This run uses the ASAP7 PDK with modified .lib files. The gates' delay, capacitance and power values were changed, so the results differ from those of the original ASAP7. The other PDK files (.lef, .gds, wire RC) are unchanged.

[config.mk]
export PLATFORM = asap7
export DESIGN_NAME = sim_finish_ctrl
export DESIGN_NICKNAME = d
export VERILOG_FILES = /design/src/rtl/sim_finish_pkg.sv /design/src/rtl/sat_counter.sv /design/src/rtl/sim_finish_ctrl.sv
export SDC_FILE = /design/constraint.sdc
export NUM_CORES = 1
export LEC_CHECK = 0
export BUFFER_PORTS_ARGS = -buffer_cell BUFx2_ASAP7_75t_R
export CORE_UTILIZATION = 50
export CORNER = TC
export CTS_CLUSTER_SIZE = 16
export DETAILED_ROUTE_END_ITERATION = 16
export PLACE_DENSITY = 0.77
export SETUP_SLACK_MARGIN = 2.0
export SYNTH_ARGS = -nofsm -noshare
export SYNTH_HDL_FRONTEND = slang
export SYNTH_SLANG_ARGS = --single-unit
export TC_NLDM_LIB_FILES = /design/modified/asap7sc7p5t_AO_RVT_TT_nldm_211120.lib /design/modified/asap7sc7p5t_INVBUF_RVT_TT_nldm_220122.lib /design/modified/asap7sc7p5t_OA_RVT_TT_nldm_211120.lib /design/modified/asap7sc7p5t_SIMPLE_RVT_TT_nldm_211120.lib /design/modified/asap7sc7p5t_SEQ_RVT_TT_nldm_220123.lib
[constraint.sdc]
# times in ps, capacitances in fF
create_clock -name CLK -period 250 [get_ports CLK]
set_input_delay 50 -clock CLK [delete_from_list [all_inputs] [get_ports CLK]]
set_output_delay 50 -clock CLK [all_outputs]
set_load 0.5 [all_outputs]
[src/rtl/sim_finish_pkg.sv]
// Shared types and constants for the simulation finish controller.
package sim_finish_pkg;

  typedef enum logic [1:0] {
    RUN   = 2'd0,
    DRAIN = 2'd1,
    REQ   = 2'd2,
    DONE  = 2'd3
  } finish_state_t;

  localparam int unsigned CODE_W_DEF       = 8;
  localparam int unsigned DRAIN_CYCLES_DEF = 16;

  localparam logic [CODE_W_DEF-1:0] TIMEOUT_CODE = '1;

endpackage

[src/rtl/sat_counter.sv]
// Free-running up-counter with synchronous clear; sticks at all-ones.
//   clk   : clock
//   clr   : synchronous clear to zero
//   count : current value
module sat_counter #(
  parameter int unsigned WIDTH = 32
) (
  input  logic             clk,
  input  logic             clr,
  output logic [WIDTH-1:0] count
);

  logic [WIDTH-1:0] count_q;
  logic [WIDTH-1:0] count_d;

  always_comb begin
    count_d = count_q;
    if (count_q != '1) begin
      count_d = count_q + WIDTH'(1);
    end
  end

  always_ff @(posedge clk) begin
    if (clr) begin
      count_q <= '0;
    end else begin
      count_q <= count_d;
    end
  end

  assign count = count_q;

endmodule

[src/rtl/sim_finish_ctrl.sv]
// Finish-request source for the simulation top: accepts a completion, waits
// for traffic to drain, then holds finish_req until acknowledged. A cycle
// watchdog forces a timeout finish.
//   CLK/RST                  : clock, synchronous active-high reset
//   done_valid/code/ready    : completion handshake
//   busy_in                  : outstanding traffic, restarts the drain window
//   finish_req/finish_ack    : held request to the top and its acknowledge
//   exit_code/exit_timeout   : result reported with the request
//   cycle_count              : cycles since reset release (saturating)
module sim_finish_ctrl
  import sim_finish_pkg::*;
#(
  parameter int unsigned COUNT_W      = 32,
  parameter int unsigned CODE_W       = CODE_W_DEF,
  parameter int unsigned DRAIN_CYCLES = DRAIN_CYCLES_DEF,
  parameter int unsigned CYCLE_LIMIT  = 0
) (
  input  logic               CLK,
  input  logic               RST,
  input  logic               done_valid,
  input  logic [CODE_W-1:0]  done_code,
  output logic               done_ready,
  input  logic               busy_in,
  output logic               finish_req,
  input  logic               finish_ack,
  output logic [CODE_W-1:0]  exit_code,
  output logic               exit_timeout,
  output logic [COUNT_W-1:0] cycle_count
);

  localparam int unsigned DRAIN_W = (DRAIN_CYCLES < 1) ? 1 : $clog2(DRAIN_CYCLES + 1);
  localparam logic [DRAIN_W-1:0] DRAIN_RELOAD = DRAIN_W'(DRAIN_CYCLES);
  localparam bit WD_EN = (CYCLE_LIMIT != 0);
  localparam logic [COUNT_W-1:0] LIMIT_M1 = WD_EN ? COUNT_W'(CYCLE_LIMIT - 1) : '0;
  // Package constant is sized for the default width; wider codes still get all-ones.
  localparam logic [CODE_W-1:0] TO_CODE =
    (CODE_W == CODE_W_DEF) ? CODE_W'(TIMEOUT_CODE) : '1;

  finish_state_t      state_q, state_d;
  logic [DRAIN_W-1:0] drain_cnt_q, drain_cnt_d;
  logic [CODE_W-1:0]  exit_code_q, exit_code_d;
  logic               exit_timeout_q, exit_timeout_d;
  logic               finish_req_q, finish_req_d;
  logic               timeout_hit;

  sat_counter #(
    .WIDTH(COUNT_W)
  ) u_cycle_cnt (
    .clk  (CLK),
    .clr  (RST),
    .count(cycle_count)
  );

  always_comb begin
    timeout_hit = WD_EN && (cycle_count == LIMIT_M1) &&
                  ((state_q == RUN) || (state_q == DRAIN));
    done_ready  = (state_q == RUN) && !timeout_hit;

    state_d        = state_q;
    drain_cnt_d    = drain_cnt_q;
    exit_code_d    = exit_code_q;
    exit_timeout_d = exit_timeout_q;

    case (state_q)
      RUN: begin
        if (timeout_hit) begin
          state_d        = REQ;
          exit_timeout_d = 1'b1;
          exit_code_d    = TO_CODE;
        end else if (done_valid) begin
          state_d     = DRAIN;
          exit_code_d = done_code;
          drain_cnt_d = DRAIN_RELOAD;
        end
      end
      DRAIN: begin
        if (timeout_hit) begin
          state_d        = REQ;
          exit_timeout_d = 1'b1;
          exit_code_d    = TO_CODE;
        end else if (busy_in) begin
          drain_cnt_d = DRAIN_RELOAD;
        end else if (drain_cnt_q == '0) begin
          state_d = REQ;
        end else begin
          drain_cnt_d = drain_cnt_q - DRAIN_W'(1);
        end
      end
      REQ: begin
        if (finish_ack) begin
          state_d = DONE;
        end
      end
      default: begin
        state_d = DONE;
      end
    endcase

    // Registered decode of the next state keeps finish_req aligned with REQ.
    finish_req_d = (state_d == REQ);
  end

  always_ff @(posedge CLK) begin
    if (RST) begin
      state_q        <= RUN;
      drain_cnt_q    <= '0;
      exit_code_q    <= '0;
      exit_timeout_q <= 1'b0;
      finish_req_q   <= 1'b0;
    end else begin
      state_q        <= state_d;
      drain_cnt_q    <= drain_cnt_d;
      exit_code_q    <= exit_code_d;
      exit_timeout_q <= exit_timeout_d;
      finish_req_q   <= finish_req_d;
    end
  end

  assign finish_req   = finish_req_q;
  assign exit_code    = exit_code_q;
  assign exit_timeout = exit_timeout_q;

endmodule

[asap7_excerpts/config.mk]
# From asap7/config.mk (excerpt)
# The design's config.mk overrides what is set with ?=.
export DONT_USE_CELLS          = *x1p*_ASAP7* *xp*_ASAP7*
export DONT_USE_CELLS          += SDF* ICG*
export PLACE_DENSITY ?= 0.60
export MIN_ROUTING_LAYER       ?= M2
export MIN_CLK_ROUTING_LAYER   ?= M4
export MAX_ROUTING_LAYER       ?= M7
[asap7_excerpts/tech.lef]
# From asap7/lef/asap7_tech_1x_201209.lef (excerpt)
LAYER M1
  TYPE ROUTING ;
  DIRECTION VERTICAL ;
  PITCH 0.036 ;
  WIDTH 0.018 ;
END M1
LAYER M2
  TYPE ROUTING ;
  DIRECTION HORIZONTAL ;
  WIDTH 0.018 ;
  PITCH 0.045 0.036 ;
END M2
LAYER M3
  TYPE ROUTING ;
  DIRECTION VERTICAL ;
  PITCH 0.036 ;
  WIDTH 0.018 ;
END M3
LAYER M4
  TYPE ROUTING ;
  DIRECTION HORIZONTAL ;
  PITCH 0.048 ;
  WIDTH 0.024 ;
END M4
LAYER M5
  TYPE ROUTING ;
  DIRECTION VERTICAL ;
  PITCH 0.048 ;
  WIDTH 0.024 ;
END M5
LAYER M6
  TYPE ROUTING ;
  DIRECTION HORIZONTAL ;
  PITCH 0.064 ;
  WIDTH 0.032 ;
END M6
LAYER M7
  TYPE ROUTING ;
  DIRECTION VERTICAL ;
  PITCH 0.064 ;
  WIDTH 0.032 ;
  TYPE ROUTING ;
  DIRECTION VERTICAL ;
END M7
# From asap7/lef/asap7sc7p5t_28_R_1x_220121a.lef (excerpt)
SITE asap7sc7p5t
  CLASS CORE ;
  SIZE 0.054 BY 0.270 ;
END asap7sc7p5t
[asap7_excerpts/setRC.tcl]
# From asap7/setRC.tcl (excerpt)
# Resistance in kohm and capacitance in fF, per um of wire. Final timing uses extracted values instead.
set_layer_rc -layer M2 -resistance 4.62311E-02 -capacitance 1.84542E-01
set_layer_rc -layer M3 -resistance 3.63251E-02 -capacitance 1.53955E-01
set_layer_rc -layer M4 -resistance 2.03083E-02 -capacitance 1.89434E-01
set_layer_rc -layer M5 -resistance 1.93005E-02 -capacitance 1.71593E-01
set_layer_rc -layer M6 -resistance 1.18619E-02 -capacitance 1.76146E-01
set_layer_rc -layer M7 -resistance 1.25311E-02 -capacitance 1.47030E-01
set_wire_rc -signal -resistance 3.23151E-02 -capacitance 1.73323E-01
set_wire_rc -clock -resistance 5.13971E-02 -capacitance 1.44549E-01
[asap7_excerpts/modified/cells.lib]
/* modified .lib: these are not the original PDK's values */
/* Excerpt of the modified library that the flow read. Cells: for some kinds of gate, the type with
   the most total area after synthesis of run 1. It also covers part of the worst setup path after
   layout of run 1. Some of that path's arcs have their delay table, with only the index points near
   the path's slews and loads. Where several tables fit an arc's edges, the slowest sets its delay;
   tables that set no delay on this path are left out. Further tables are examples, with their first
   few index points only. All files have the units and conditions of the first. Other cells,
   attributes and tables are omitted. */
/* /design/modified/asap7sc7p5t_AO_RVT_TT_nldm_211120.lib (modified) */
library (asap7sc7p5t_AO_RVT_TT_nldm_211120) {
  delay_model : table_lookup;
  capacitive_load_unit (1,ff);
  leakage_power_unit : "1pW";
  time_unit : "1ps";
  voltage_unit : "1V";
  nom_voltage : 0.7;
  lu_table_template (delay_template_7x7_x1) {
    variable_1 : input_net_transition;
    variable_2 : total_output_net_capacitance;
  }
  cell (AO21x1_ASAP7_75t_R) {
    area : 0.08748;
    leakage_power () {
      value : 59.4532;
    }
    pin (Y) {
      direction : output;
      function : "(A1 * A2) + (B)";
      timing () {
        related_pin : "A2";
        timing_sense : positive_unate;
        timing_type : combinational;
        cell_fall (delay_template_7x7_x1) {
          index_1 ("20, 40, 80");
          index_2 ("0.72, 1.44, 2.88");
          values ( \
            "19.371, 21.8708, 26.2014", \
            "23.4692, 26.0763, 30.5575", \
            "29.1617, 31.8566, 36.398" \
          );
        }
      }
    }
    pin (A1) {
      direction : input;
      capacitance : 0.472621;
    }
    pin (A2) {
      direction : input;
      capacitance : 0.484517;
    }
    pin (B) {
      direction : input;
      capacitance : 0.485126;
    }
  }
}
/* /design/modified/asap7sc7p5t_INVBUF_RVT_TT_nldm_220122.lib (modified) */
library (asap7sc7p5t_INVBUF_RVT_TT_nldm_211120) {
  lu_table_template (delay_template_7x7_x1) {
    variable_1 : input_net_transition;
    variable_2 : total_output_net_capacitance;
  }
  power_lut_template (power_template_7x7_x1) {
    variable_1 : input_transition_time;
    variable_2 : total_output_net_capacitance;
  }
  cell (BUFx2_ASAP7_75t_R) {
    area : 0.0729;
    leakage_power () {
      value : 106.412;
    }
    pin (Y) {
      direction : output;
      function : "A";
      timing () {
        related_pin : "A";
        timing_sense : positive_unate;
        timing_type : combinational;
        cell_rise (delay_template_7x7_x1) {
          index_1 ("5, 10, 20");
          index_2 ("1.44, 2.88");
          values ( \
            "16.7963, 20.0848", \
            "18.5594, 21.7788", \
            "21.7635, 25.0047" \
          );
        }
      }
      internal_power () {
        related_pin : "A";
        rise_power (power_template_7x7_x1) {
          index_1 ("5, 10");
          index_2 ("1.44, 2.88, 5.76");
          values ( \
            "0.152938, 0.160252, 0.166856", \
            "0.14973, 0.156437, 0.163916" \
          );
        }
      }
    }
    pin (A) {
      direction : input;
      capacitance : 0.45948;
    }
  }
  cell (INVx1_ASAP7_75t_R) {
    area : 0.04374;
    leakage_power () {
      value : 22.5099;
    }
    pin (Y) {
      direction : output;
      function : "!A";
      timing () {
        related_pin : "A";
        timing_sense : negative_unate;
        timing_type : combinational;
        cell_rise (delay_template_7x7_x1) {
          index_1 ("5, 10, 20");
          index_2 ("0.72, 1.44, 2.88");
          values ( \
            "6.90715, 9.84125, 15.5755", \
            "8.69936, 11.6159, 17.3129", \
            "11.5932, 15.2686, 21.1646" \
          );
        }
      }
      internal_power () {
        related_pin : "A";
        rise_power (power_template_7x7_x1) {
          index_1 ("5, 10");
          index_2 ("0.72, 1.44");
          values ( \
            "0.0717298, 0.0736066", \
            "0.0685798, 0.0703504" \
          );
        }
      }
    }
    pin (A) {
      direction : input;
      capacitance : 0.51454;
    }
  }
}
/* /design/modified/asap7sc7p5t_OA_RVT_TT_nldm_211120.lib (modified) */
library (asap7sc7p5t_OA_RVT_TT_nldm_211120) {
  lu_table_template (delay_template_7x7_x1) {
    variable_1 : input_net_transition;
    variable_2 : total_output_net_capacitance;
  }
  cell (OA211x2_ASAP7_75t_R) {
    area : 0.11664;
    leakage_power () {
      value : 123.588;
    }
    pin (Y) {
      direction : output;
      function : "(A1 * B * C) + (A2 * B * C)";
      timing () {
        related_pin : "B";
        timing_sense : positive_unate;
        timing_type : combinational;
        when : "(A1 * A2 * C)";
        cell_fall (delay_template_7x7_x1) {
          index_1 ("5, 10, 20");
          index_2 ("1.44, 2.88");
          values ( \
            "37.8972, 42.227", \
            "39.7822, 44.1483", \
            "43.3467, 47.6917" \
          );
        }
      }
    }
    pin (A1) {
      direction : input;
      capacitance : 0.458806;
    }
    pin (A2) {
      direction : input;
      capacitance : 0.485894;
    }
    pin (B) {
      direction : input;
      capacitance : 0.370183;
    }
    pin (C) {
      direction : input;
      capacitance : 0.380187;
    }
  }
}
/* /design/modified/asap7sc7p5t_SIMPLE_RVT_TT_nldm_211120.lib (modified) */
library (asap7sc7p5t_SIMPLE_RVT_TT_nldm_211120) {
  lu_table_template (delay_template_7x7_x1) {
    variable_1 : input_net_transition;
    variable_2 : total_output_net_capacitance;
  }
  cell (AND3x1_ASAP7_75t_R) {
    area : 0.08748;
    leakage_power () {
      value : 73.5548;
    }
    pin (Y) {
      direction : output;
      function : "(A * B * C)";
      timing () {
        related_pin : "A";
        timing_sense : positive_unate;
        timing_type : combinational;
        cell_rise (delay_template_7x7_x1) {
          index_1 ("5, 10, 20");
          index_2 ("0.72, 1.44, 2.88");
          values ( \
            "18.6177, 21.8328, 27.3311", \
            "19.7192, 22.9744, 28.4095", \
            "22.1553, 25.317, 30.8057" \
          );
        }
      }
    }
    pin (A) {
      direction : input;
      capacitance : 0.436419;
    }
    pin (B) {
      direction : input;
      capacitance : 0.409231;
    }
    pin (C) {
      direction : input;
      capacitance : 0.408695;
    }
  }
  cell (NAND2x1_ASAP7_75t_R) {
    area : 0.08748;
    leakage_power () {
      value : 42.8807;
    }
    pin (Y) {
      direction : output;
      function : "(!A) + (!B)";
      timing () {
        related_pin : "A";
        timing_sense : negative_unate;
        timing_type : combinational;
        cell_rise (delay_template_7x7_x1) {
          index_1 ("5, 10");
          index_2 ("0.72, 1.44");
          values ( \
            "10.4809, 13.4747", \
            "12.2134, 15.3055" \
          );
        }
      }
    }
    pin (A) {
      direction : input;
      capacitance : 0.762441;
    }
    pin (B) {
      direction : input;
      capacitance : 0.762555;
    }
  }
  cell (NOR2x1_ASAP7_75t_R) {
    area : 0.08748;
    leakage_power () {
      value : 61.5471;
    }
    pin (Y) {
      direction : output;
      function : "(!A * !B)";
      timing () {
        related_pin : "A";
        timing_sense : negative_unate;
        timing_type : combinational;
        cell_rise (delay_template_7x7_x1) {
          index_1 ("5, 10, 20");
          index_2 ("0.72, 1.44");
          values ( \
            "10.2557, 13.356", \
            "11.9173, 15.042", \
            "14.5553, 18.0323" \
          );
        }
      }
    }
    pin (A) {
      direction : input;
      capacitance : 0.821115;
    }
    pin (B) {
      direction : input;
      capacitance : 0.834088;
    }
  }
  cell (OR3x1_ASAP7_75t_R) {
    area : 0.08748;
    leakage_power () {
      value : 48.4054;
    }
    pin (Y) {
      direction : output;
      function : "(A) + (B) + (C)";
      timing () {
        related_pin : "A";
        timing_sense : positive_unate;
        timing_type : combinational;
        cell_fall (delay_template_7x7_x1) {
          index_1 ("20, 40");
          index_2 ("2.88, 5.76");
          values ( \
            "31.7169, 40.0673", \
            "36.2669, 44.5947" \
          );
        }
      }
    }
    pin (A) {
      direction : input;
      capacitance : 0.556018;
    }
    pin (B) {
      direction : input;
      capacitance : 0.519878;
    }
    pin (C) {
      direction : input;
      capacitance : 0.520147;
    }
  }
  cell (OR3x2_ASAP7_75t_R) {
    area : 0.10206;
    pin (Y) {
      direction : output;
      function : "(A) + (B) + (C)";
      timing () {
        related_pin : "A";
        timing_sense : positive_unate;
        timing_type : combinational;
        cell_fall (delay_template_7x7_x1) {
          index_1 ("40, 80, 160");
          index_2 ("2.88, 5.76, 11.52");
          values ( \
            "37.7465, 43.1038, 52.0428", \
            "45.9563, 51.4629, 60.5831", \
            "57.8644, 63.5218, 72.7519" \
          );
        }
      }
    }
    pin (A) {
      direction : input;
      capacitance : 0.555972;
    }
    pin (B) {
      direction : input;
      capacitance : 0.518045;
    }
    pin (C) {
      direction : input;
      capacitance : 0.545642;
    }
  }
  cell (OR5x1_ASAP7_75t_R) {
    area : 0.11664;
    pin (Y) {
      direction : output;
      function : "(A) + (B) + (C) + (D) + (E)";
      timing () {
        related_pin : "E";
        timing_sense : positive_unate;
        timing_type : combinational;
        cell_fall (delay_template_7x7_x1) {
          index_1 ("10, 20, 40");
          index_2 ("2.88, 5.76, 11.52");
          values ( \
            "47.2529, 56.8605, 73.4754", \
            "48.7788, 58.3849, 75.0152", \
            "51.3984, 61.0032, 77.6272" \
          );
        }
      }
    }
    pin (A) {
      direction : input;
      capacitance : 0.485661;
    }
    pin (B) {
      direction : input;
      capacitance : 0.441487;
    }
    pin (C) {
      direction : input;
      capacitance : 0.439926;
    }
    pin (D) {
      direction : input;
      capacitance : 0.440518;
    }
    pin (E) {
      direction : input;
      capacitance : 0.475587;
    }
  }
  cell (TIELOx1_ASAP7_75t_R) {
    area : 0.04374;
    leakage_power () {
      value : 0.877463;
    }
    pin (L) {
      direction : output;
      function : "0";
    }
  }
  cell (XNOR2x2_ASAP7_75t_R) {
    area : 0.16038;
    leakage_power () {
      value : 108.807;
    }
    pin (Y) {
      direction : output;
      function : "(A * B) + (!A * !B)";
      timing () {
        related_pin : "A";
        timing_sense : positive_unate;
        timing_type : combinational;
        when : "B";
        cell_rise (delay_template_7x7_x1) {
          index_1 ("5, 10");
          index_2 ("1.44, 2.88, 5.76");
          values ( \
            "17.8753, 20.892, 26.0726", \
            "18.8178, 21.8341, 27.0158" \
          );
        }
      }
    }
    pin (A) {
      direction : input;
      capacitance : 0.904569;
    }
    pin (B) {
      direction : input;
      capacitance : 0.874524;
    }
  }
}
/* /design/modified/asap7sc7p5t_SEQ_RVT_TT_nldm_220123.lib (modified) */
library (asap7sc7p5t_SEQ_RVT_TT_nldm_220123) {
  lu_table_template (delay_template_7x7) {
    variable_1 : input_net_transition;
    variable_2 : total_output_net_capacitance;
  }
  power_lut_template (passive_power_template_7x1) {
    variable_1 : input_transition_time;
  }
  cell (DFFHQNx1_ASAP7_75t_R) {
    area : 0.2916;
    leakage_power () {
      value : 192.979;
    }
    pin (QN) {
      direction : output;
      function : "IQN";
      timing () {
        related_pin : "CLK";
        timing_sense : non_unate;
        timing_type : rising_edge;
        cell_fall (delay_template_7x7) {
          index_1 ("40, 80");
          index_2 ("0.72, 1.44");
          values ( \
            "42.0332, 45.9517", \
            "47.8141, 51.754" \
          );
        }
      }
    }
    pin (CLK) {
      direction : input;
      capacitance : 0.50322;
      internal_power () {
        when : "(!D * !QN)";
        fall_power (passive_power_template_7x1) {
          index_1 ("5, 10");
          values ( \
            "0.476285, 0.473436" \
          );
        }
      }
    }
    pin (D) {
      direction : input;
      capacitance : 0.592351;
    }
    ff (IQN,IQNN) {
      clocked_on : "CLK";
      next_state : "!D";
    }
  }
}
The following results are with the modified .lib, not the original.
# ---- After elaboration in Yosys (flattened, before gate mapping)
# Index checks and enable logic that the tools add are counted.
dict set report totals {
  reg_bits 48
}
dict set report op_classes {
  addsub 2
  n_eq_ne 6
  n_mux 9
  n_reduce_logical 5
}
# op count
set ops {}
lappend ops {{$add A32 B1 Y32 const B} 1}
lappend ops {{$ne A32 B32 Y1 const B} 1}
lappend ops {{$mux W5} 3}
lappend ops {{$pmux W5 S2} 1}
lappend ops {{$mux W2} 4}
lappend ops {{$pmux W2 S3} 1}
lappend ops {{$logic_not A5 Y1} 1}
lappend ops {{$sub A5 B1 Y5 const B} 1}
lappend ops {{$eq A2 B2 Y1 const B} 2}
lappend ops {{$ne A3 B3 Y1 const B} 1}
lappend ops {{$reduce_and A3 Y1} 1}
lappend ops {{$eq A2 B1 Y1 const B} 1}
lappend ops {{$logic_not A2 Y1} 1}
lappend ops {{$ne A2 B2 Y1 const B} 1}
lappend ops {{$reduce_and A2 Y1} 1}
lappend ops {{$reduce_bool A2 Y1} 1}

# ---- Longest topological paths before layout
# Gate-level depths: netlist of run 1.
dict set report depth {
  word_depth 5
  depth_mapped 8
  ltp_nobuf 5
}

# ---- Modules after synthesis
# From an unflattened synthesis of run 1, not the netlist that was laid out.
dict set report hier_totals {
  cells_unflattened 306
  hier_area_um2 38.681
}
# module n_inst cells_each area_per_inst_um2 seq_area_each_um2
set by_module_without_submodules {}
lappend by_module_without_submodules {sat_counter 1 208 25.894 9.331}
lappend by_module_without_submodules {sim_finish_ctrl 1 98 12.787 4.666}

# ---- Least setup slack after synthesis of run 1
# OpenSTA, ideal clock, no wires.
dict set report synth_timing {
  path_type {flip-flop to flip-flop}
  startpoint {register u_cycle_cnt.count_q[21], in the netlist u_cycle_cnt.count[21]}
  endpoint {register u_cycle_cnt.count_q[11], in the netlist u_cycle_cnt.count[11]}
  t_arrival_ps 252.4
  setup_slack_ps -6.0
  path_stages_with_launch 8
  period_less_slack_ps 256.0
  cell_sequence {DFFHQNx1 > OR5x1 > OR4x1 > BUFx6f > OA211x2 > AO21x1 > OA211x2 > BUFx6f}
}
dict set report synth_between {
  elab_chain_len 1
}
# item line_no
set synth_rtl {}
lappend synth_rtl {{start, declared} sat_counter.sv:13} ;# logic [WIDTH-1:0] count_q;
lappend synth_rtl {{start signal, assigned} sat_counter.sv:27} ;# count_q <= count_d;
lappend synth_rtl {{$ne A32 B32 Y1} sat_counter.sv:18} ;# if (count_q != '1) begin
# Every way passes these cells.
# A chain may end at the register's enable or synchronous reset.

# ---- Worst setup path in the final report of run 1
dict set report layout_timing {
  startpoint {register u_cycle_cnt.count_q[4], in the netlist u_cycle_cnt.count[4]}
  endpoint {register u_cycle_cnt.count_q[2], in the netlist u_cycle_cnt.count[2]}
}
# The elaborated chain is that of the path after synthesis.

# ---- Use of the excerpt's cells after synthesis of run 1
# lib_cell count area_um2
set synth_cells_by_type {}
lappend synth_cells_by_type {DFFHQNx1 48 13.997}
lappend synth_cells_by_type {INVx1 52 2.274}
lappend synth_cells_by_type {BUFx2 24 1.750}
lappend synth_cells_by_type {OA211x2 15 1.750}
lappend synth_cells_by_type {OR3x1 17 1.487}
lappend synth_cells_by_type {AND3x1 14 1.225}
lappend synth_cells_by_type {AO21x1 14 1.225}
lappend synth_cells_by_type {NOR2x1 10 0.875}
lappend synth_cells_by_type {XNOR2x2 4 0.642}
lappend synth_cells_by_type {NAND2x1 6 0.525}
lappend synth_cells_by_type {OR5x1 4 0.467}
lappend synth_cells_by_type {OR3x2 1 0.102}
lappend synth_cells_by_type {TIELOx1 1 0.044}
lappend synth_cells_by_type {{types not in the excerpt (18)} 86 9.827}
lappend synth_cells_by_type {{all cells} 296 36.188}

# ---- Worst setup path after layout of run 1, arc by arc
# Loads are pin plus wire capacitance. Wire resistance can move a delay away from a plain table lookup.
dict set report layout_launch {
  path_type {flip-flop to flip-flop}
  launch_clock_arrival_ps 53.9
}
# lib_cell pins edge_in_out wire_delay_in_ps input_slew_ps fanout output_load_fF cell_delay_ps t_out_ps
set layout_path_arcs {}
lappend layout_path_arcs {DFFHQNx1 {CLK -> QN} {rise -> fall} 0.0 42.9 2 1.29 45.5 99.4}
lappend layout_path_arcs {OR5x1 {E -> Y} {fall -> fall} 0.1 17.6 7 5.37 56.4 155.9}
lappend layout_path_arcs {OR3x2 {A -> Y} {fall -> fall} 0.7 40.6 6 6.38 43.9 200.5}
lappend layout_path_arcs {OR3x1 {A -> Y} {fall -> fall} 0.5 26.3 6 4.67 38.1 239.0}
lappend layout_path_arcs {AO21x1 {A2 -> Y} {fall -> fall} 0.7 32.6 1 0.51 21.2 260.9}
lappend layout_path_arcs {OA211x2 {B -> Y} {fall -> fall} 0.0 7.4 1 0.65 36.4 297.4}
dict set report layout_capture {
  t_arrival_ps 297.4
  t_required_ps 304.1
  setup_slack_ps 6.6
}

The following results are with the modified .lib, not the original.
==> results of run 1 <==
==> power groups by stage <==
| stage | logic, µW | clock network [µW] | registers (µW) |
|---|---|---|---|
| 3_3_place_gp | 50.4 | 0 | 209 |
| 3_5_place_dp | 51.0 | 0 | 209 |
| 5_1_grt | 54.3 | 107 | 201 |
| 4_1_cts | 51.3 | 102 | 200 |
| 6_report | 50.9 | 99.5 | 200 |
| 2_1_floorplan | 41.5 | 0 | 209 |
==> Yosys cell counts <==
library cell / count / area share (%)
OAI21x1_ASAP7_75t_R: 7 / 2.3
DFFHQNx1_ASAP7_75t_R: 48 / 39
AND2x2_ASAP7_75t_R: 7 / 1.7
OR2x2_ASAP7_75t_R: 10 / 2.4
OR4x1_ASAP7_75t_R: 10 / 2.8
INVx2_ASAP7_75t_R: 2 / 0.32
NOR3x2_ASAP7_75t_R: 1 / 0.81
AOI211x1_ASAP7_75t_R: 5 / 2.4
NAND2x1_ASAP7_75t_R: 6 / 1.5
AND5x1_ASAP7_75t_R: 2 / 0.64
AND4x1_ASAP7_75t_R: 5 / 1.4
AOI21x1_ASAP7_75t_R: 8 / 2.6
NAND3x1_ASAP7_75t_R: 1 / 0.44
NOR3x1_ASAP7_75t_R: 3 / 1.3
OR5x1_ASAP7_75t_R: 4 / 1.3
OR3x2_ASAP7_75t_R: 1 / 0.28
AOI221x1_ASAP7_75t_R: 1 / 0.56
NOR2x1_ASAP7_75t_R: 10 / 2.4
OA31x2_ASAP7_75t_R: 2 / 1.2
OR4x2_ASAP7_75t_R: 1 / 0.32
INVx1_ASAP7_75t_R: 52 / 6.3
TIELOx1_ASAP7_75t_R: 1 / 0.12
BUFx2_ASAP7_75t_R: 24 / 4.8
BUFx3_ASAP7_75t_R: 6 / 1.5
OR3x1_ASAP7_75t_R: 17 / 4.1
OA21x2_ASAP7_75t_R: 13 / 3.7
AO21x1_ASAP7_75t_R: 14 / 3.4
XNOR2x2_ASAP7_75t_R: 4 / 1.8
OA211x2_ASAP7_75t_R: 15 / 4.8
BUFx6f_ASAP7_75t_R: 2 / 0.81
AND3x1_ASAP7_75t_R: 14 / 3.4
==> per-stage QoR <==
step | instance area, µm² | setup WS, ps | util (%) | hold WS (ps)
global placement | 42.0 | 2.83 | 59.2 | 45.3
floorplan | 36.3 | 0.510 | - | 39.5
finish | 43.1 | 6.64 | 60.7 | 15.2
CTS | 42.8 | 4.38 | 60.3 | 14.3
global route | 43.1 | 0.0969 | 60.7 | 12.7
detailed placement | 42.0 | 0.812 | 59.2 | 45.4
==> cell families (layout without fill, tap and decap cells) <==
| kind of cell | after synthesis | count (layout) | share of synthesized area (%) |
|---|---|---|---|
| AO/OA/AOI/OAI | 65 | 65 | 20.9 |
| XOR/XNOR | 4 | 4 | 1.77 |
| buffers and inverters | 86 | 148 | 13.7 |
| flip-flops | 48 | 48 | 38.7 |
| other | 1 | 1 | 0.121 |
| AND/OR/NAND/NOR | 92 | 93 | 24.8 |
==> flip-flops by register name, indices dropped and copies added, names as in the netlist <==
register and cells:
drain_cnt_q 5, finish_req 1, exit_code 8, state_q 2, u_cycle_cnt.count 32
==> routing by layer <==
layer,vias up,routed length [µm],global-route usage [%]
M1,1101,-,-
M4,41,54,1.98
M6,0,0,0
M5,0,38,3.10
M7,-,0,0
M2,1388,262,16.1
M3,155,316,14.3
==> how the worst max path moves through the flow <==
stage	from	endpoint	slack, ps	depth (start not counted)
after floorplan	u_cycle_cnt.count[21]	u_cycle_cnt.count[11]	0.5	7
after global placement	u_cycle_cnt.count[30]	u_cycle_cnt.count[28]	3	5
after detailed placement	u_cycle_cnt.count[30]	u_cycle_cnt.count[28]	0.8	5
after CTS	u_cycle_cnt.count[4]	u_cycle_cnt.count[20]	4	6
after global routing	u_cycle_cnt.count[30]	u_cycle_cnt.count[10]	0.1	5
final	u_cycle_cnt.count[4]	u_cycle_cnt.count[2]	7	5
==> layout make-up <==
type / instances / area share (%)
tie cells: 1 / 0.102
well taps: 62 / 4.20
clock buffers: 5 / 0.847
clock inverters: 3 / 0.610
repair buffers: 86 / 15.8
inverters: 54 / 5.55
multi-input cells: 162 / 40.4
flip-flops and latches: 48 / 32.5
==> critical path, delay by kind of cell, from the launching register on <==
family / cells / cell delay [ps]
compound gates: 2 / 58
flops: 1 / 45
simple gates: 3 / 138
==> what timing repair did <==
item	CTS	global route
resized for setup	1	1
pin swaps	1	1
setup buffers	1	1
gates cloned	0	1
endpoints found under the setup margin	3	6
==> summary by stage, run 1 <==
Global route
The maximum number of pins on one net before global-route repair is 19. The first global-routing pass estimated about 1100 µm of wire. The via count of the first global-routing pass was 2490. Global routing consumed, over all layers together, 7.28% of the routing resources. The total overflow left after global routing is 0.

Drt
For this block, the initial DRC count from the detailed router was 62. The per-cell routed wire length is 1.59 µm. The count of nets left with antenna violations once routing finished came out at 0. The routed design has roughly 670 µm of wire. After detailed routing, the number of remaining DRC violations is 0. Using the TritonRoute via totals, the vias-per-cell ratio works out to 6.38.

The number of iterations in the first detailed-routing pass is 2. The final route contains 2685 vias.

Pwr
In this run, the clock network consumes 28.4% of the power. The leakage power of the design is 0.0302 µW. Net switching is 30.2% of the power.

The design draws 351 µW. The worst ir drop on vdd is ~2.3 mV. The analysis attributes to net switching a power of 106 µW. The power per unit of standard cell area is 8140 nW/µm².

Combinational logic burns around 14% of the power. The cell-internal power is about 240 µW. Of the total power, registers draw about 57%.

Hold path
For hold timing, the worst endpoint is state_q[0]. The class of the worst hold path is primary input to flop. The worst hold path was traced through 3 stages. The worst hold path begins at finish_ack.

STA
The hold violation total from the final report is 0. Dividing the final minimum period by the clock period gives 97.3%. The post-route minimum period is 243 ps. The worst clock skew is 7.73 ps. The number of max-slew violations in the final report is 0.

Setup repair after global routing could not meet its margin everywhere. The fmax is between 4 and 5 GHz. The measured slew at the worst slew-check pin is ~74 ps. The aggregate negative setup slack is 0 ps. The number of setup violations in the final report is 0.

Measured against its own limit, the worst slew margin works out to 77.0%.

Cells and area
Of the cells placed in the final design, the portion with a size suffix greater than 1 is 42.6%. Leaving out fill and tap cells, the most frequent cell in the layout is BUFx2_ASAP7_75t_R. The finished layout holds ~420 standard cells, fillers aside.

The multi-input combinational cells in the finished layout cover a total of 17.4 µm². Summing all flip-flop and latch instances after layout gives 14.0 µm². The layout net count is between 300 and 400.

The top cell types in the final layout, fill and taps aside, are BUFx2_ASAP7_75t_R, INVx1_ASAP7_75t_R, DFFHQNx1_ASAP7_75t_R. Relative to the synthesized area, the layout overhead comes to 19.0%. The filler cells instantiated in the layout total 394. The repair_antennas step left the layout with diodes totalling 0.

Logic synthesis
The mapped cell area is roughly 36 µm². The average instance in the mapped netlist occupies 0.122 µm². The register area share after synthesis is 38.7%.

In this run, synthesis produced a sequential element count of 48. Counting distinct cell types in the post-synthesis netlist gives 31. The total number of yosys warnings is 1. The synthesized instance count is 296. Counting every net in the synthesized netlist gives 309.

Critical path
The signal on the critical path passes through OR5x1, OR3x2, OR3x1, AO21x1, OA211x2. The worst flop-to-flop path endpoint is u_cycle_cnt.count[2]. The launch point of the worst reg-to-reg path is u_cycle_cnt.count[4]. Along the worst path, the maximum fanout reaches 7. By startpoint and endpoint, the worst setup path is classified as flop to flop. The reg-to-reg setup timing slack is between 6 and 7 ps. For this design, the slowest cell found on the critical path is OR5x1_ASAP7_75t_R.

The data required time of the worst path is 304 ps. The worst setup path is launched from a flop. The depth of the worst register-to-register path is 5. The arrival time of data at the critical path endpoint is 297 ps.

The kind of capture point of the worst setup path is a flop. The maximum single-stage delay on the critical path is 56 ps.

CTS
Clock tree synthesis inserted a total of 5 buffers. No sink is reached through more buffers than the 2 on the longest clock path. The number of hold buffers added after CTS was 0.

The CTS tree is built. Clock-pin slew was measured on the worst setup and hold paths at 43 ps. The tree is rooted in a BUFx2_ASAP7_75t_R.

The count of clock tree sinks is 48. The clock latency of the later-clocked register in the worst-skew pair is 57 ps. The count of H-tree levels built during CTS is 2.

Floorplan
The die covers between 100 and 150 µm². 56 I/O pins were placed. After floorplanning, the core was sized to cover 71.0 µm². The floorplan step set the die height to 10.5 µm. The starting utilization of the core area is ~51%. Measured along the x axis, the die boundary spans about 11 µm. After floorplanning, the core was divided into 31 placement rows.

Placed design
The routability-driven placement congestion ratio is 0.532. Once placement completed, the tool counted placed cells totaling 410. Detailed placement ended at an HPWL of 516 µm. The count of input and output buffers is 54.

Flow run
The number of maximum-capacitance constraint violations is 0.

Status
The run finished with clean final reports.
(Power assumes the default switching activity.)
==> run 2: changes to the inputs <==
ABC_AREA = 1   (was not set)
CORE_UTILIZATION = 51   (was 50)
PLACE_DENSITY = 0.78   (was 0.77)
The following results are with the modified .lib, not the original.
==> run 2 against run 1 <==
Hold slack better by 17 ps; non-clock buffer count is 24 lower; count of clock-buffer cells in the layout is 1 higher; synthesized area is 17% higher; clock power is 30% higher; critical path type unchanged.
==> summary by stage, run 2 <==
Status
The flow ran to the end, and the final reports show no timing, DRC or antenna violations.

Global route
In the global route stage, overall resource usage came out at roughly 7.4%. The wire length of the first global-routing pass is 1210 µm. Global routing finished with a remaining overflow of 0.

Entering global routing, the biggest net connects 26 pins. The via count of the first global-routing pass came to 2720.

Logic synthesis
The dominant cell type by area after synthesis is DFFHQNx1_ASAP7_75t_R. The share of flip-flops with an asynchronous set or reset is 0%. The post-synthesis share of cell area spent on xor and xnor gates is roughly a tenth. After synthesis, the largest area contributor takes up between 30% and 40% of total cell area. After synthesis, the most frequently instantiated cells are INVx1_ASAP7_75t_R, DFFHQNx1_ASAP7_75t_R, NOR2x1_ASAP7_75t_R, NAND2x1_ASAP7_75t_R, XOR2x2_ASAP7_75t_R. The number of distinct library cell variants in the gate-level netlist after synthesis is 24. INVx1_ASAP7_75t_R is the most common cell in the netlist.

The flop and latch count out of synthesis is 48. The number of nets in the synthesized netlist is 367. Synthesis handed over a netlist of 354 instances. The synthesized netlist devotes 16.3% of its cell area to compound gates. The register area share after synthesis is between 30% and 40%. The mapped cell area is between 40 and 50 µm². Yosys attributes the largest share of cell area to DFFHQNx1_ASAP7_75t_R, XOR2x2_ASAP7_75t_R, NOR2x1_ASAP7_75t_R.

The synthesized netlist devotes between 20% and 30% of its cell area to simple gates. A synthesized cell averages roughly 0.12 µm². Among all flip-flop cells after synthesis, the most frequent one is DFFHQNx1_ASAP7_75t_R. The adder and majority gate portion of the synthesized area is 0%. By area, the combinational part of the netlist is dominated by simple AND/OR/NAND/NOR gates. The total number of yosys warnings is 1.

Cells and area
The number of antenna diodes in the final layout is 0. In the layout the commonest cells are INVx1_ASAP7_75t_R, BUFx2_ASAP7_75t_R, NOR2x1_ASAP7_75t_R, DFFHQNx1_ASAP7_75t_R, NAND2x1_ASAP7_75t_R. At the end of the flow the core is filled with cells to 59.9%. The number of flip-flops in the largest register is 32. The share of post-route cells with drive strength above 1 is roughly a third. The most common cell after layout, fill and taps aside is INVx1_ASAP7_75t_R.

The layout net count is 414. The area added between synthesis and finish is 14.1%.

Flow run
The number of maximum-capacitance constraint violations is 0.

CTS
Clock latency on the worst-skew pair, taken at its later pin, is 58 ps. Counting every sink on the clock net gives 48. The hold buffer count at cts is 0. TritonCTS built the clock tree.

The number of buffers inserted to repair setup after CTS is 0. Clock-pin slew was measured on the worst setup and hold paths at roughly 50 ps. The number of cells upsized or downsized after cts is 0. No sink is reached through more buffers than the 2 on the longest clock path. The count of H-tree levels built during CTS is 2. Buffers inserted during clock tree synthesis total 5. The tree is rooted in a BUFx2_ASAP7_75t_R.

Placed design
At the placement stage, the worst setup path has a slack of 27.8 ps. The placed wire-length estimate after detailed placement is 570 µm. The count of buffers added on input and output ports is between 50 and 60. Routability-driven placement finished with a final weighted congestion of 0.568.

Floorplan
The area of the die is between 100 and 150 µm². The boundary pin count is 56. The area of the placeable core is 80.4 µm². In this run the core area contains 33 standard-cell rows.

The die boundary height is 11.1 µm. The x dimension of the die is about 11 µm. The initial utilization of the core area, before any placement, comes to between 50% and 60%.

STA
The worst clock skew is 7.01 ps. Dividing the final minimum period by the clock period gives 92.1%. The post-route minimum period is 230 ps. On the final layout, the worst hold slack is 31.9 ps.

Setup repair after global routing left no endpoint under its margin. In this run the tightest slew margin relative to its limit is 73.2%. For the pin with the worst max-slew slack, the measured transition is 85.9 ps.

For this run, the top clock speed supported by timing is between 4 and 5 GHz. In the final timing run, aggregate negative setup slack is 0 ps. The number of max-slew violations in the final report was 0. The hold violation total from the final report came to 0. The least setup slack across all paths after layout is 19.9 ps. Setup violations remaining at the end of the flow were counted as 0.

Critical path
For the worst setup path, the data arrival time is 287 ps. The sort of element at the start of the critical path is a flop. Along the worst path, the maximum fanout reaches 11. The critical path is of the flop to flop type. For the worst setup path, the data required time is 307 ps. The worst setup path is captured at a flop.

Drt
The post-detailed-route via-to-cell ratio is between 6 and 7. The post-route antenna net violation count is 0. The detailed router finished its first iteration with 58 violations. The final wirelength is 730 µm.

The DRC violation count after routing is 0. The number of iterations in the first detailed-routing pass is 4. The via count is 2828. The per-cell routed wire length is 1.56 µm.

Pwr
Overall power consumption after layout is estimated at 390 µW. Dividing total power by cell area gives a power density of 8100 nW/µm². Summed over all cells, the static leakage comes to 0.0295 µW. The worst ir drop on vdd is 2.93 mV.

Hold path
The path class of the tightest hold or removal check is primary input to flop.
## run 2: cell families after synthesis
group	count (synthesis)
and+or+nand+nor	132
buffers and inverters	83
AOI/OAI and AO/OA	62
DFF	48
xor gates and xnor gates	28
other	1
## run 2: critical path, cell delays in order, from the launching register on
cell	delay [ps]
DFFHQNx1_ASAP7_75t_R	58
NOR2x2_ASAP7_75t_R	26
NAND2x2_ASAP7_75t_R	26
NOR2x2_ASAP7_75t_R	21
NAND2x2_ASAP7_75t_R	18
NOR2x2_ASAP7_75t_R	24
BUFx6f_ASAP7_75t_R	27
OA21x2_ASAP7_75t_R	26
## run 2: cell type report
class / instances / area, µm²
Multi-Input combinational cell: 222 / 23.6
Clock buffer: 6 / 0.685
Tie cell: 1 / 0.0437
Fill cell: 468 / 32.2
Clock inverter: 2 / 0.452
Sequential cell: 48 / 14.0
Inverter: 61 / 2.70
Tap cell: 66 / 1.92
Timing Repair Buffer: 62 / 4.69
## run 2: stage by stage
step	cell area (µm²)	cells
4_1_cts	48.1	468
2_1_floorplan	42.2	354
3_5_place_dp	47.0	460
5_1_grt	48.1	468
3_3_place_gp	47.0	460
6_report	48.1	468
## run 2: path summary, 6_finish.rpt
check | from | depth (start not counted) | endpoint | slack [ps]
worst max-delay path | u_cycle_cnt.count[0] | 7 | u_cycle_cnt.count[10] | 20
worst min-delay path | busy_in | 5 | drain_cnt_q[0] | 32
worst max register to register | u_cycle_cnt.count[0] | 7 | u_cycle_cnt.count[10] | 20
worst min register to register | u_cycle_cnt.count[31] | 1 | u_cycle_cnt.count[31] | 43
## run 2: layer usage
layer	share of wire, %	GRT usage, %	wire (µm)	vias to the layer above
M7	0	0	0	-
M6	0	0	0	0
M5	3.2	2.05	23	0
M4	9.3	3.19	68	32
M3	48	14.7	349	135
M2	40	16.4	289	1479
M1	-	-	-	1182
## run 2: where the power goes
part | switching [µW] | leakage, µW | internal (µW) | total (µW)
sequential | 5.33 | 0.00891 | 198 | 203
combinational | 30.5 | 0.0198 | 26.8 | 57.3
clock | 83.6 | 0.000799 | 45.9 | 129
total | 119 | 0.0295 | 270 | 390
==> run 3: changes to the inputs <==
CORE_UTILIZATION = 60   (was 51)
PLACE_DENSITY = 0.85   (was 0.78)
clock period = 290 ps   (was 250 ps; I/O delays follow)
The following results are with the modified .lib, not the original.
==> run 3 against run 2 <==
Combinational power is 15% lower; routed wire length down 0.55%; via count rose by 0.28%; critical path type unchanged; critical path depth stayed put; largest power group unchanged; utilization rose by 9.4 points; setup slack better by 21 ps; clock skew shrank 1.4 ps; register-to-register slack better by 21 ps; count of clock-buffer cells in the layout is 1 lower; global-route usage is 1.1 points higher; sequential power decreased by 14%.
==> summary by stage, run 3 (synthesized netlist as in run 2, its figures left out) <==
Drt
Once detail routing completed, the nets flagged for antenna violations numbered 0. The iteration-0 DRC count of the detailed router is 46. For this block, the routed nets add up to 726 µm of wire. The via count is around 2800. The number of iterations in the first detailed-routing pass is 3. The post-detailed-route via-to-cell ratio is 6.23. For this run, design rule violations remaining after detail routing come to 0.

The per-cell routed wire length is ~1.6 µm.

Global route
The via count of the first global-routing pass is between 2000 and 3000. Across every metal layer, demand over resource in global routing totals 8.55%. The global-route congestion overflow total is 0.

The M2 layer usage reported by global route is a little under a fifth. The M4 track utilization from global routing is under 10%. The global routing stage identified its most utilized layer as M2. The maximum number of pins on one net before global-route repair is 28.

The first global-routing pass estimated 1210 µm of wire. For this run, global-route usage on M3 was measured as between 10% and 20%.

Cells and area
The antenna cell count is 0. For this run, the post-layout net count is 408. The number of standard cells in the layout, taps in and fillers out is 455. Relative to the synthesized area, the layout overhead comes to 10.7%.

Fill cells in the final layout number 359. Cells with a size suffix above 1 make up between 30 and 40% of the layout. The number of flip-flops in the largest register is 32. In the layout the commonest cells are INVx1_ASAP7_75t_R, BUFx2_ASAP7_75t_R, NOR2x1_ASAP7_75t_R, DFFHQNx1_ASAP7_75t_R, NAND2x1_ASAP7_75t_R.

The area taken by flip-flops and latches is ~14 µm². Once layout is complete, the utilization of the core stands at between 60% and 70%. The multi-input combinational cells in the finished layout cover a total of 23.6 µm². Leaving out fill and tap cells, the most frequent cell in the layout is INVx1_ASAP7_75t_R.

Critical path
The most numerous cell on the critical path is NOR2x2_ASAP7_75t_R. The worst flop-to-flop path endpoint is u_cycle_cnt.count[25]. The depth of the worst register-to-register path is 7. The data required time of the worst path is between 300 and 400 ps. In this run the critical register-to-register path is launched from u_cycle_cnt.count[0]. The sort of element at the start of the critical path is a flop. In this run the worst path has a maximum fanout of 17. Walking the worst path, the cells encountered are NOR2x2, NAND2x2, NOR2x2, NAND2x2, NOR2x2, INVx3, AOI21x1. On the critical path, the stage with the largest delay is an instance of DFFHQNx1_ASAP7_75t_R. The kind of capture point of the worst setup path is a flop. The category of the critical setup timing path is flop to flop. On the worst path, the slowest cell contributes a delay of 56 ps.

The arrival time of data at the critical path endpoint is 301 ps. For flop-to-flop paths, the worst setup slack is 41 ps.

CTS
TritonCTS built the clock tree. The H-tree was split into 2 levels. Gates resized during post-CTS repair numbered 0. The clock reaches the later pin of the worst-skew pair after 55 ps.

The number of buffers between clock root and the deepest sink is 2. The buffer cell driving the clock tree root is BUFx2_ASAP7_75t_R. The number of buffers inserted to repair setup after CTS is 0. The clock drives between 40 and 50 sinks. Clock-pin slew was measured on the worst setup and hold paths at 42 ps.

The number of clock buffers added by TritonCTS is 5. The hold buffer count at cts is 0.

Floorplan
The area of the die is 108 µm². The x dimension of the die is 10.4 µm. The die boundary height is 10.4 µm. In this run the count of I/O pins placed on the die edge is 56. The row count is 30. The area of the placeable core is 67.4 µm².

For this configuration, the core starts out at a cell density of 62.6%.

Hold path
The path with the worst hold slack has its endpoint at u_cycle_cnt.count[31]. The cell count of the worst hold path is 1. The startpoint of the lowest-slack hold path is u_cycle_cnt.count[31].

The class of the worst hold path is flop to flop.

Status
The run finished with clean final reports.

STA
Of the available clock period, the critical path in the final layout requires 86.0%. At the pin with the least slew margin, the transition time is around 160 ps. The number of setup violations in the final report is 0. The aggregate negative setup slack is 0 ps. The fmax is 4.01 GHz. The number of max-slew violations in the final report is 0. The headroom to the max-slew limit is 51.5%. The worst path in the final design needs a cycle of 249 ps, including I/O delays and setup. The hold violation total from the final report came to 0. The worst clock skew is 5.61 ps. Setup repair after global routing left no endpoint under its margin. The tightest hold path in the finished design has a slack of 42.4 ps.

Placed design
Including well taps, the total number of placed cells is about 450. After legalization and detailed placement, the total HPWL measured 578 µm. Port buffering added between 50 and 60 buffers. The routability-driven placement congestion ratio is 0.547.

Flow run
Across the run, the number of max-cap violations was 0.

Pwr
VDD sags by at most 2.09 mV. The leakage power of the design is 0.0280 µW. The power per unit of standard cell area is between 6000 and 7000 nW/µm².
## run 3: routing by layer
layer	part of all wire [%]	routed length, µm	vias up
M7	0	0	-
M6	0	0	0
M5	4.7	34	0
M4	7.4	54	43
M3	50	363	138
M2	38	274	1486
M1	-	-	1169
## run 3: cell type report
class,instances,area share [%]
Clock buffer,5,0.781
Clock inverter,2,0.250
Inverter,61,5.78
Multi-Input combinational cell,222,50.6
Sequential cell,48,30.0
Tap cell,60,3.75
Tie cell,1,0.0937
Timing Repair Buffer,56,8.80
## run 3: power by group
part / total, µW / switching, µW / leakage [µW] / internal [µW]
sequential: 175 / 4.59 / 0.00891 / 170
clock: 79.0 / 62.1 / 0.000311 / 16.8
combinational: 48.5 / 26.1 / 0.0188 / 22.4
## run 3: per-stage QoR
stage	setup slack (ps)	cell area, µm²	power (µW)
2_1_floorplan	69.3	42.2	224
3_3_place_gp	55.2	46.2	230
3_5_place_dp	48.2	46.2	231
4_1_cts	43.0	46.7	303
5_1_grt	25.7	46.7	312
6_report	40.6	46.7	303
## run 3: worst max path at each step
| stage | slack (ps) | startpoint | cells past startpoint | end |
|---|---|---|---|---|
| detailed placement | 48 | u_cycle_cnt.count[0] | 7 | u_cycle_cnt.count[29] |
| floorplan | 69 | done_valid | 6 | state_q[0] |
| global placement | 55 | u_cycle_cnt.count[0] | 7 | u_cycle_cnt.count[19] |
| global route | 26 | u_cycle_cnt.count[0] | 7 | u_cycle_cnt.count[25] |
| CTS | 43 | u_cycle_cnt.count[0] | 7 | u_cycle_cnt.count[29] |
| finish | 41 | u_cycle_cnt.count[0] | 7 | u_cycle_cnt.count[25] |
## run 3: critical path, delay by kind of cell (launching register included)
| family | cells | cell delay [ps] |
|---|---|---|
| flip-flops | 1 | 56 |
| buffers and inverters | 1 | 43 |
| AO/OA/AOI/OAI | 1 | 16 |
| AND/OR/NAND/NOR | 5 | 126 |
